**config.mk**
```make
export PLATFORM = ihp-sg13g2
export DESIGN_NAME = jedro_1_lsu
export DESIGN_NICKNAME = d
export VERILOG_FILES = /design/src/rtl/jedro_1_lsu.sv
export SDC_FILE = /design/constraint.sdc
export NUM_CORES = 1
export LEC_CHECK = 0
export BUFFER_PORTS_ARGS = -buffer_cell sg13g2_buf_2
export CAP_MARGIN = 20
export CORE_MARGIN = 20
export CORE_UTILIZATION = 30
export CTS_CLUSTER_DIAMETER = 50
export CTS_CLUSTER_SIZE = 6
export DETAILED_ROUTE_END_ITERATION = 10
export PLACE_DENSITY = 0.61
export SLEW_MARGIN = 20
export SYNTH_ARGS = -nofsm -noshare
export SYNTH_HDL_FRONTEND = slang
export SYNTH_SLANG_ARGS = --single-unit
export TNS_END_PERCENT = 100
```
**constraint.sdc**
```tcl
create_clock -name clk_i -period 1.6 [get_ports clk_i]
set_input_delay 0.08 -clock clk_i [delete_from_list [all_inputs] [get_ports clk_i]]
set_output_delay 0.08 -clock clk_i [all_outputs]
set_load 0.01 [all_outputs]
```
**src/rtl/jedro_1_lsu.sv**
```systemverilog
// jedro_1 load/store unit: one outstanding access, byte-lane store strobes, aligned/extended load return.
// Optional: define JEDRO_1_LSU_ERR_ADDR_EN to add err_addr_o capturing the last misaligned address.
module jedro_1_lsu #(
  parameter int DATA_WIDTH     = 32,
  parameter int ADDR_WIDTH     = 32,
  parameter int REG_ADDR_WIDTH = 5
) (
  input  logic                      clk_i,
  input  logic                      rst_i,
  input  logic                      ctrl_valid_i,
  input  logic                      ctrl_we_i,
  input  logic [1:0]                ctrl_size_i,
  input  logic                      ctrl_unsigned_i,
  input  logic [ADDR_WIDTH-1:0]     addr_i,
  input  logic [DATA_WIDTH-1:0]     wdata_i,
  input  logic [REG_ADDR_WIDTH-1:0] regdest_i,
  output logic                      ready_o,
  output logic [DATA_WIDTH-1:0]     rdata_o,
  output logic                      rdata_valid_o,
  output logic [REG_ADDR_WIDTH-1:0] regdest_o,
  output logic                      misaligned_load_o,
  output logic                      misaligned_store_o,
  output logic                      mem_en_o,
  output logic [DATA_WIDTH/8-1:0]   mem_we_o,
  output logic [ADDR_WIDTH-1:0]     mem_addr_o,
  output logic [DATA_WIDTH-1:0]     mem_wdata_o,
  input  logic [DATA_WIDTH-1:0]     mem_rdata_i
`ifdef JEDRO_1_LSU_ERR_ADDR_EN
  ,
  output logic [ADDR_WIDTH-1:0]     err_addr_o
`endif
);

  typedef enum logic [1:0] {IDLE, LOAD_WAIT, LOAD_RESP} state_t;

  state_t                      r_state, w_next;
  logic                        w_aligned, w_accept, w_load_go;
  logic [1:0]                  r_off, r_size;
  logic                        r_uns;
  logic [REG_ADDR_WIDTH-1:0]   r_rd, r_regdest;
  logic [DATA_WIDTH-1:0]       r_rdata, w_shifted, w_ext;
  logic                        r_rvalid, r_mis_load, r_mis_store;

  always_comb begin
    case (ctrl_size_i)
      2'b00:   w_aligned = 1'b1;
      2'b01:   w_aligned = ~addr_i[0];
      default: w_aligned = (addr_i[1:0] == 2'b00);
    endcase
  end

  assign ready_o    = (r_state == IDLE) && !rst_i;
  assign w_accept   = ctrl_valid_i && ready_o;
  assign mem_en_o   = w_accept && w_aligned;
  assign w_load_go  = mem_en_o && !ctrl_we_i;
  assign mem_addr_o = {addr_i[ADDR_WIDTH-1:2], 2'b00};

  always_comb begin
    mem_we_o    = '0;
    mem_wdata_o = '0;
    if (mem_en_o && ctrl_we_i) begin
      case (ctrl_size_i)
        2'b00: begin
          mem_we_o    = 4'b0001 << addr_i[1:0];
          mem_wdata_o = {4{wdata_i[7:0]}};
        end
        2'b01: begin
          mem_we_o    = 4'b0011 << {addr_i[1], 1'b0};
          mem_wdata_o = {2{wdata_i[15:0]}};
        end
        default: begin
          mem_we_o    = 4'b1111;
          mem_wdata_o = wdata_i;
        end
      endcase
    end
  end

  always_comb begin
    w_next = r_state;
    case (r_state)
      IDLE:      if (w_load_go) w_next = LOAD_WAIT;
      LOAD_WAIT: w_next = LOAD_RESP;
      LOAD_RESP: w_next = IDLE;
      default:   w_next = IDLE;
    endcase
  end

  always_ff @(posedge clk_i) begin
    if (rst_i) r_state <= IDLE;
    else       r_state <= w_next;
  end

  // Half-word offsets are always 0 or 2, so one shift serves both byte and half selection.
  assign w_shifted = mem_rdata_i >> {r_off, 3'b000};

  always_comb begin
    case (r_size)
      2'b00:   w_ext = {{24{~r_uns & w_shifted[7]}}, w_shifted[7:0]};
      2'b01:   w_ext = {{16{~r_uns & w_shifted[15]}}, w_shifted[15:0]};
      default: w_ext = mem_rdata_i;
    endcase
  end

  always_ff @(posedge clk_i) begin
    if (rst_i) begin
      r_off       <= '0;
      r_size      <= '0;
      r_uns       <= 1'b0;
      r_rd        <= '0;
      r_rdata     <= '0;
      r_regdest   <= '0;
      r_rvalid    <= 1'b0;
      r_mis_load  <= 1'b0;
      r_mis_store <= 1'b0;
    end else begin
      r_mis_load  <= w_accept && !w_aligned && !ctrl_we_i;
      r_mis_store <= w_accept && !w_aligned && ctrl_we_i;
      r_rvalid    <= (r_state == LOAD_WAIT);
      if (w_load_go) begin
        r_off  <= addr_i[1:0];
        r_size <= ctrl_size_i;
        r_uns  <= ctrl_unsigned_i;
        r_rd   <= regdest_i;
      end
      if (r_state == LOAD_WAIT) begin
        r_rdata   <= w_ext;
        r_regdest <= r_rd;
      end
    end
  end

`ifdef JEDRO_1_LSU_ERR_ADDR_EN
  logic [ADDR_WIDTH-1:0] r_err_addr;
  always_ff @(posedge clk_i) begin
    if (rst_i)                       r_err_addr <= '0;
    else if (w_accept && !w_aligned) r_err_addr <= addr_i;
  end
  assign err_addr_o = r_err_addr;
`endif

  assign rdata_o            = r_rdata;
  assign rdata_valid_o      = r_rvalid;
  assign regdest_o          = r_regdest;
  assign misaligned_load_o  = r_mis_load;
  assign misaligned_store_o = r_mis_store;

endmodule

```
# [Word level (Yosys, flattened, before mapping)]
# Index checks and enable logic that the tools add are counted.
[totals] register_bits=52 in_bits=108 out_inout_bits=110 elab_cells=44
[op_classes] eq_ne=4 shift=3 n_mux=8 n_bitwise=4 reduce_logical=15
[op_table] cell="case mux 32 bit (2 select lines)" n=2
[op_table] cell="2-to-1 mux 32 bit" n=1
[op_table] cell=">> shifter 32 x 5 -> 16 bit" n=1
[op_table] cell="logical AND 1 bit" n=8
[op_table] cell="zero test 2 bit" n=4
[op_table] cell="case mux 4 bit (2 select lines)" n=1
[op_table] cell="equality test 2 x 1 -> 1 bit, second input constant" n=3
[op_table] cell="2-to-1 mux 4 bit" n=1
[op_table] cell="case mux 2 bit (2 select lines)" n=1
[op_table] cell="left shift 1 x 2 -> 4 bit, first input constant" n=1
[op_table] cell="left shift 2 x 2 -> 4 bit, first input constant" n=1
[op_table] cell="zero test 1 bit" n=3
[op_table] cell="bitwise AND 1 bit" n=2
[op_table] cell="2-to-1 mux 2 bit" n=1
[op_table] cell="inequality test 2 bit, second input constant" n=1
[op_table] cell="NOT 1 bit" n=2
[op_table] cell="case mux 1 bit (2 select lines)" n=1

# [Longest topological paths before layout]
# Gate-level depths: netlist of run 1.
[logic_depth] depth_word=7 ltp_mapped=8 depth_no_buf=4

# [Worst setup path after synthesis of run 1]
# No wires, ideal clock.
[synth_path] path_type="register -> register" startpoint="reg r_off[0]" endpoint="reg r_rdata[22] (netlist: rdata_o[22])" arrival_time_ps=878 required_time_ps=1477 slack_ps=599 stages_incl_launch_ff=7 path_buffers=2 synth_period_minus_slack_ps=1001 path_cell_list="dfrbpq_1 buf_16 mux2_2 mux4_1 nand2_2 buf_8 a21oi_2"
[synth_via] elab_chain_len=3 elab_cells_between_ends=4 classes_between="1 x shift; 1 x mux; 2 x bitwise"
[synth_rtl] element="from (decl)" line="38" text="logic [1:0] r_off, r_size;"
[synth_rtl] element="from (signal assigned)" line="121" text="r_off <= addr_i[1:0];"
[synth_rtl] element=">> shifter 32 x 5 -> 16 bit *" line="95" text="assign w_shifted = mem_rdata_i >> {r_off, 3'b000};"
[synth_rtl] element="bitwise AND 1 bit, on equally long branches" line="100, 99"
[synth_rtl] element="case mux 32 bit (2 select lines) *" line="98" text="case (r_size)"
[synth_rtl] element="to (signal assigned)" line="127" text="r_rdata <= w_ext;"
[synth_rtl] element="to (decl)" line="41" text="logic [DATA_WIDTH-1:0] r_rdata, w_shifted, w_ext;"
# Mark *: on every way between the ends. The rest lies on a longest branch, timed or not.
# A chain may end at the register's enable or synchronous reset.

# [Worst setup path after layout of run 1]
[layout_path] startpoint="reg r_state[1]" endpoint="out mem_wdata_o[29]"
[layout_via] elab_chain_len=6
[layout_rtl] element="from (decl)" line="36" text="state_t r_state, w_next;"
[layout_rtl] element="from (signal assigned)" line="91" text="else r_state <= w_next;"
[layout_rtl] element="zero test 2 bit" line="52" text="assign ready_o = (r_state == IDLE) && !rst_i;"
[layout_rtl] element="logical AND 1 bit" line="52"
[layout_rtl] element="logical AND 1 bit" line="53" text="assign w_accept = ctrl_valid_i && ready_o;"
[layout_rtl] element="logical AND 1 bit" line="54" text="assign mem_en_o = w_accept && w_aligned;"
[layout_rtl] element="logical AND 1 bit" line="61" text="if (mem_en_o && ctrl_we_i) begin"
[layout_rtl] element="2-to-1 mux 32 bit" line="61"
[layout_rtl] element="to (decl)" line="26" text="output logic [DATA_WIDTH-1:0] mem_wdata_o,"
# Every way passes these cells.

==> metrics.cfg, run 1 <==
[floorplanning]
start_util = 0.314
fp.dieH_um = 190
core-area_sq_um = 21500
dieArea_sq_um = 36100
n_tap_cell = 0
rows = 38
pin_count = 218
die_w_um = 190

[power]
power_leakage_nw = 856
power.density_nw_per_um2 = 355
vdd_drop_max_uv = 6060

[sta]
drv_fanout = 0
drv_slew = 0
finalCriticalPeriod_ns = 1.36
fin_worst_skew_ns = 0.00353
fin_crit_sh = 0.851
tightest_slew_ns = 0.432
fmax_mhz = 735
rsz0062_at_grt = false
setup_viol = 0
slew_headroom = 0.828
fin_tns_setup_ns = 0
final-hold-violation-count = 0

[placement]
io_buffer_count = 155
place_congestion = 0.630
hpwl_um = 15400
postPlaceCellArea_sq_um = 8090

[cts]
clockBufferDepth = 2
post_cts.repair.setup_buffers = 0
cts_buffers = 9
ctsHtreeMaxLevel = 3
cts_root_buffer = buf_8
numClockSinks = 52
clkLatencyLatePin_ns = 0.18
clk_pin_slew_worst_paths_ns = 0.03
cts_resized = 0
cts_tree = done
hold_buffers = 0

[worst_setup_path]
cp_max_fo = 8
slowest_stage = dfrbpq_1
max_stage_delay_ns = 0.23
crit_type = flop to primary output
crit_chain = nor2_2 > nand4_1 > nand2b_2 > buf_1 > nor2_2 > buf_2
critical_path_required_ns = 1.52
critPathCaptureType = primary output
worstSetupStartpointType = flop
cpMostUsedCell = nor2_2
r2r_start = r_state[0]
crit_path_start = r_state[1]
cp.arrival_ns = 1.28

[synth]
synthCells = 469
synth.avg_cell_area_sq_um = 14.4
synth_cell_type_count = 36
syn_area_sq_um = 6750
synth-seq-cells = 52
synth_warnings = 1
seq_area_frac_synth = 0.378

[outcome]
outcome = finished clean

[global_routing]
grt_max_degree = 9
grt_overflow_total = 0
grt_pass1_wl_um = 26900
track_usage = 0.0654
antenna_found_initial = 0
grt_pass1_vias = 3980

[detailed_routing]
routedWlPerCell_um = 27.7
routed_wl_um = 18300
routed_via_density = 5.69
ant_nets = 0
drc = 0
vias = 3757
drt_iter0_drc = 161
drtPass1Iterations = 4

[min_path]
min_path_type = primary input to flop
holdCritStartpoint = regdest_i[2]

[cells_and_area]
num-fill-cells = 1431
layout.nets = 766
design_area_sq_um = 8330
drive_gt1_frac = 0.315
antennaDiodeCount = 0
area_growth_pct = 23.4

[job]
maxCapViolCount = 0

## power by group
part           switching, mW  total [mW]  internal [mW]
Sequential            0.0161        1.82           1.81
Combinational          0.217       0.379          0.162
Clock                  0.328       0.751          0.422
Total                  0.562        2.95           2.39
## cell usage after synthesis, drive strengths merged
cell    count  share of area
or4         1         0.0022
buf        77           0.12
and2        9          0.012
nor3        4         0.0054
a221oi      9          0.019
nand2      35          0.038
nand2b     34          0.047
nor2       28          0.041
o21ai      57          0.077
xnor2       2         0.0043
inv         4         0.0032
nand4       1         0.0016
nand3      24          0.032
nand3b      7          0.013
mux2       12          0.033
nor4        2         0.0032
xor2        1         0.0022
a22oi       1         0.0016
dfrbpq     52           0.38
or2         2         0.0027
tiehi       1         0.0011
a21oi      89           0.13
and4        1         0.0022
mux4        2          0.011
tielo       1         0.0011
nor2b      13          0.019
## cells by family (layout without fill, tap and decap cells)
family | Yosys count | after routing | share of synthesized area
AOI/OAI and AO/OA | 156 | 156 | 0.230
other | 2 | 54 | 0.00215
and+or+nand+nor | 161 | 161 | 0.219
muxes | 14 | 14 | 0.0438
buffers and inverters | 81 | 220 | 0.120
DFF | 52 | 52 | 0.378
xor gates and xnor gates | 3 | 3 | 0.00646
## metrics by stage
step	cells	hold WS (ns)	total power [mW]	util	setup WS, ns
finish	660	0.0804	2.95	0.387	0.239
global placement	647	0.160	2.21	0.376	0.393
global route	660	0.0673	3.05	0.387	0.104
CTS	660	0.0715	2.97	0.387	0.186
detailed placement	647	0.160	2.22	0.376	0.366
floorplan	521	0.189	2.09	-	0.599
## layout by cell type (no fill, tap or decap), drive strengths merged
| master | instances |
|---|---|
| buf | 212 |
| a21oi | 89 |
| o21ai | 57 |
| dfrbpq | 52 |
| tiehi | 52 |
| nand2 | 35 |
| nand2b | 34 |
| nor2 | 28 |
| nand3 | 24 |
| nor2b | 13 |
| mux2 | 12 |
| and2 | 9 |
| a221oi | 9 |
| inv | 8 |
| nand3b | 7 |
| nor3 | 4 |
| nor4 | 2 |
| xnor2 | 2 |
| or2 | 2 |
| mux4 | 2 |
| tielo | 2 |
| nand4 | 1 |
| xor2 | 1 |
| a22oi | 1 |
| and4 | 1 |
| or4 | 1 |
## flip-flops by register name, indices dropped and copies added (netlist names)
name and count:
regdest_o 5, r_rd 5, r_size 2, r_off 2, misaligned_load_o 1, rdata_o 32, misaligned_store_o 1, rdata_valid_o 1
r_state 2, r_uns 1
## worst max-delay path, delay by kind of cell, from the launching register on
| kind | cells | cell delay (ns) |
|---|---|---|
| flops | 1 | 0.23 |
| simple gates | 4 | 0.55 |
| buf+inv | 2 | 0.32 |
## final cells by class
class                   count  area, sq um  share of cell area
tie cells                  54          392              0.0471
multi-input cells         334         3370               0.405
inverters                   4         21.8             0.00261
clock inverters             4         21.8             0.00261
repair buffers            203         1760               0.211
clock buffers               9          212              0.0255
flip-flops and latches     52         2550               0.306
## final timing paths
kind	end	slack, ns	cells after the start
worst min-delay path	r_rd[2]	0.08	3
worst max-delay path	mem_wdata_o[29]	0.24	6
worst max register to register	rdata_o[13]	0.36	4
worst min register to register	rdata_o[6]	0.30	2
## routing by layer
metal / GRT usage / wire length [um] / vias to the layer above
Metal5: 0 / 1 / -
Metal2: 0.143 / 8300 / 1694
Metal3: 0.118 / 9330 / 111
Metal1: - / - / 1950
Metal4: 0.00433 / 635 / 2
Note: power is estimated with default switching activity, not from simulation.
==> run 2: changes to the inputs <==
Clock period 1.6 ns to 1.4 ns, I/O delays scaled along.
==> run 2 against run 1 <==
Against the previous run: clock power increased by 14%; clock skew decreased by 0.0014 ns; critical path depth unchanged.
==> metrics.cfg, run 2 (synthesis gave the netlist of run 1 again) <==
[sta]
fmax_mhz = 792
drv_fanout = 0  ; unchanged
fin_tns_setup_ns = 0  ; unchanged
fin_crit_sh = 0.902
drv_slew = 0  ; unchanged
setup_viol = 0  ; unchanged
final-hold-violation-count = 0  ; unchanged
finalCriticalPeriod_ns = 1.26
slew_headroom = 0.869  ; +0.0414
fin_worst_skew_ns = 0.00217  ; -0.00136 ns
tightest_slew_ns = 0.328  ; -0.104 ns
rsz0062_at_grt = false

[cts]
cts_buffers = 9  ; unchanged
ctsHtreeMaxLevel = 3  ; unchanged
clk_pin_slew_worst_paths_ns = 0.03  ; about the same
cts_root_buffer = buf_8
hold_buffers = 0  ; unchanged
numClockSinks = 52  ; unchanged
cts_resized = 0  ; unchanged
cts_tree = done
post_cts.repair.setup_buffers = 0  ; unchanged
clockBufferDepth = 2  ; unchanged
clkLatencyLatePin_ns = 0.18  ; about the same

[detailed_routing]
ant_nets = 0  ; unchanged
drtPass1Iterations = 4  ; unchanged
drt_iter0_drc = 195  ; +21%
routed_wl_um = 18600  ; +2.0%
drc = 0  ; unchanged
wl_metal2_um = 8670  ; +4.4%
vias = 3754  ; -0.080%
dr_wl_metal4_um = 556  ; -12%
routedWlPerCell_um = 28.1  ; +1.4%
routed_via_density = 5.65  ; -0.68%
wl_metal3_um = 9380  ; +0.54%

[cells_and_area]
finish.utilization = 0.392  ; +0.00481
final_cell_mix = buf_2 (158), a21oi_1 (73), o21ai_1 (57), dfrbpq_1 (52), tiehi (52)
layout_commonest_cell = buf_2
largest_reg_flops = 32  ; unchanged
drive_gt1_frac = 0.322  ; +0.00714
antennaDiodeCount = 0  ; unchanged
layout.nets = 770  ; +0.52%
area_growth_pct = 25.0

[power]
power.density_nw_per_um2 = 402  ; +13%
power_leakage_nw = 847  ; -1.1%
vdd_drop_max_uv = 6030  ; -0.54%

[floorplanning]
start_util = 0.314  ; unchanged
core-area_sq_um = 21500  ; unchanged
dieArea_sq_um = 36100  ; unchanged
n_tap_cell = 0  ; unchanged
rows = 38  ; unchanged
pin_count = 218  ; unchanged
die_w_um = 190  ; unchanged
fp.dieH_um = 190  ; unchanged

[worst_setup_path]
crit_path_start = r_state[1]
cp_max_fo = 7  ; -1
crit_type = flop to primary output
critical_path_required_ns = 1.33  ; -0.19 ns
cp.arrival_ns = 1.19  ; -0.09 ns
critPathCaptureType = primary output
worstSetupStartpointType = flop
r2r_start = r_off[0]

[global_routing]
grt_pass1_wl_um = 27500  ; +2.3%
antenna_found_initial = 0  ; unchanged
grt_max_degree = 9  ; unchanged
grt_overflow_total = 0  ; unchanged
grt_pass1_vias = 3922  ; -1.5%
track_usage = 0.0671  ; +0.00170

[outcome]
outcome = finished clean

[placement]
hpwl_um = 15600  ; +1.6%
io_buffer_count = 155  ; unchanged
place_congestion = 0.625  ; -0.92%

[job]
maxCapViolCount = 0  ; unchanged

[min_path]
holdCritStartpoint = regdest_i[4]
min_path_type = primary input to flop

[run 2: stage by stage]
stage / power (mW) / hold slack (ns) / area (sq um) / worst slack, ns / std cells
after floorplan: 2.39 / 0.179 / 7120 / 0.399 / 521
after CTS: 3.41 / 0.0553 / 8430 / 0.0471 / 664
final: 3.39 / 0.0682 / 8430 / 0.137 / 664
after global placement: 2.54 / 0.140 / 8190 / 0.236 / 651
after detailed placement: 2.54 / 0.140 / 8190 / 0.195 / 651
after global routing: 3.51 / 0.0641 / 8430 / 0.0211 / 664
[run 2: worst max-delay path, cell delays in order (launching register included)]
cell	delay, ns
dfrbpq_1	0.23
nor2_2	0.08
nand4_1	0.15
nand2b_2	0.20
buf_1	0.17
a21oi_2	0.08
buf_2	0.10
[run 2: final timing paths]
kind,endpoint,slack [ns],depth (start not counted)
worst min register to register,rdata_o[6],0.29,2
worst min-delay path,r_rd[4],0.07,3
worst max-delay path,mem_wdata_o[15],0.14,6
worst max register to register,rdata_o[10],0.17,7
[run 2: final cells by class]
type / instances / area [sq um]
Clock buffer: 9 / 212
Clock inverter: 4 / 21.8
Fill cell: 1454 / 13100
Inverter: 4 / 21.8
Multi-Input combinational cell: 334 / 3370
Sequential cell: 52 / 2550
Tie cell: 54 / 392
Timing Repair Buffer: 207 / 1860
[run 2: power by group]
part | total [mW] | switching (mW) | internal (mW)
combinational | 0.447 | 0.254 | 0.193
clock | 0.855 | 0.373 | 0.482
sequential | 2.08 | 0.0183 | 2.06
[run 2: layer usage]
metal / share of wire / vias up / global-route usage
Metal5: 0.0013 / - / 0
Metal4: 0.030 / 4 / 0.00334
Metal3: 0.50 / 99 / 0.118
Metal2: 0.47 / 1691 / 0.151
Metal1: - / 1960 / -
==> run 3: changes to the inputs <==
Settings changed: RECOVER_POWER set to 25.
==> run 3 against run 2 <==
Against the previous run: setup slack better by 0.0020 ns; largest power group unchanged; clock skew hardly changed; critical path depth stayed put; die area stayed put; highest routed layer is now Metal4; wire length is 0.16% lower; critical endpoint unchanged; sequential power hardly changed.
==> metrics.cfg, run 3 (synthesis gave the netlist of run 1 again) <==
[outcome]
outcome = finished clean

[power]
power_leakage_nw = 847  ; about the same
power.density_nw_per_um2 = 402  ; +0.19%
vdd_drop_max_uv = 6020  ; about the same

[sta]
fmax_mhz = 793  ; +0.16%
slew_headroom = 0.869  ; unchanged
drv_slew = 0  ; unchanged
fin_worst_skew_ns = 0.00243  ; +0.000258 ns
setup_viol = 0  ; unchanged
finalCriticalPeriod_ns = 1.26  ; -0.00198 ns
tightest_slew_ns = 0.328  ; unchanged
drv_fanout = 0  ; unchanged
rsz0062_at_grt = false
fin_tns_setup_ns = 0  ; unchanged
final-hold-violation-count = 0  ; unchanged
fin_crit_sh = 0.901  ; -0.00141

[detailed_routing]
wl_metal2_um = 8680  ; +0.13%
routed_via_density = 5.63  ; -0.48%
drc = 0  ; unchanged
drt_iter0_drc = 192  ; -1.5%
dr_wl_metal4_um = 530  ; -4.7%
ant_nets = 0  ; unchanged
routed_wl_um = 18600  ; -0.16%
routedWlPerCell_um = 28.0  ; -0.16%
drtPass1Iterations = 4  ; unchanged
vias = 3736  ; -0.48%
wl_metal3_um = 9390  ; about the same

[min_path]
min_path_type = primary input to flop

[placement]
place_congestion = 0.625  ; unchanged
postPlaceCellArea_sq_um = 8190  ; unchanged
io_buffer_count = 155  ; unchanged
hpwl_um = 15600  ; unchanged

[cells_and_area]
layout_commonest_cell = buf_2
largest_reg_flops = 32  ; unchanged
multi_input_area_sq_um = 3370  ; unchanged
area_growth_pct = 24.7
seqCellArea_sq_um = 2550  ; unchanged
drive_gt1_frac = 0.307  ; -0.0151
antennaDiodeCount = 0  ; unchanged
layout.nets = 770  ; unchanged
num-fill-cells = 1458  ; +0.28%
final_cell_mix = buf_2 (148), a21oi_1 (73), o21ai_1 (57), buf_1 (54)
design_area_sq_um = 8410  ; -0.22%

[worst_setup_path]
rrSetupSlack_ns = 0.17  ; about the same
critPathCaptureType = primary output
critical_path_required_ns = 1.33  ; about the same
cp.arrival_ns = 1.19  ; about the same
crit_type = flop to primary output
worstSetupStartpointType = flop
cp_max_fo = 7  ; unchanged

[cts]
clkLatencyLatePin_ns = 0.18  ; about the same
cts_buffers = 9  ; unchanged
cts_tree = done
clk_pin_slew_worst_paths_ns = 0.03  ; about the same
numClockSinks = 52  ; unchanged
cts_root_buffer = buf_8
post_cts.repair.setup_buffers = 0  ; unchanged
ctsHtreeMaxLevel = 3  ; unchanged
hold_buffers = 0  ; unchanged
clockBufferDepth = 2  ; unchanged
cts_resized = 0  ; unchanged

[job]
maxCapViolCount = 0  ; unchanged

[global_routing]
grt_pass1_wl_um = 27500  ; unchanged
grt_max_degree = 9  ; unchanged
grt_overflow_total = 0  ; unchanged
antenna_found_initial = 0  ; unchanged
track_usage = 0.0671  ; unchanged
grt_pass1_vias = 3922  ; unchanged

[floorplanning]
pin_count = 218  ; unchanged
dieArea_sq_um = 36100  ; unchanged
start_util = 0.314  ; unchanged
rows = 38  ; unchanged
n_tap_cell = 0  ; unchanged
fp.dieH_um = 190  ; unchanged
die_w_um = 190  ; unchanged
core-area_sq_um = 21500  ; unchanged

run 3: cell types whose count changed in the layout (fill, tap and decap cells not counted):
cell and delta:
buf_1 +10, buf_2 -10
run 3: routing by layer:
layer | vias up | global-route usage | part of all wire
Metal3 | 92 | 0.118 | 0.50
Metal4 | 0 | 0.00334 | 0.028
Metal5 | - | 0 | 0
Metal1 | 1962 | - | -
Metal2 | 1682 | 0.151 | 0.47
run 3: cell type report:
class                   count  area share
multi-input cells         334       0.401
flip-flops and latches     52       0.303
repair buffers            207       0.219
tie cells                  54      0.0466
clock buffers               9      0.0252
clock inverters             4     0.00259
inverters                   4     0.00259
run 3: power breakdown:
part | total, mW | internal [mW] | switching [mW]
Combinational | 0.446 | 0.191 | 0.254
Sequential | 2.08 | 2.06 | 0.0180
Clock | 0.856 | 0.482 | 0.373
Total | 3.38 | 2.74 | 0.646
run 3: worst paths after layout:
| path | start | endpoint | depth (start not counted) |
|---|---|---|---|
| worst max register to register | r_off[0] | rdata_o[9] | 7 |
| worst min register to register | rdata_o[6] | rdata_o[6] | 2 |
| worst max-delay path | r_state[1] | mem_wdata_o[15] | 6 |
| worst min-delay path | regdest_i[4] | r_rd[4] | 3 |
run 3: stage by stage:
stage               worst slack [ns]  power (mW)  hold slack, ns  instances  utilization
detailed placement             0.195        2.54           0.140        651        0.381
finish                         0.139        3.38          0.0684        664        0.391
global placement               0.236        2.54           0.140        651        0.381
floorplan                      0.399        2.39           0.179        521            -
global route                  0.0211        3.51          0.0641        664        0.391
CTS                           0.0471        3.41          0.0553        664        0.392
run 3: worst max-delay path: stages, from the launching register on:
cell and delay (ns):
dfrbpq_1 0.23, nor2_2 0.07, nand4_1 0.15, nand2b_2 0.20
buf_1 0.17, a21oi_2 0.08, buf_2 0.10
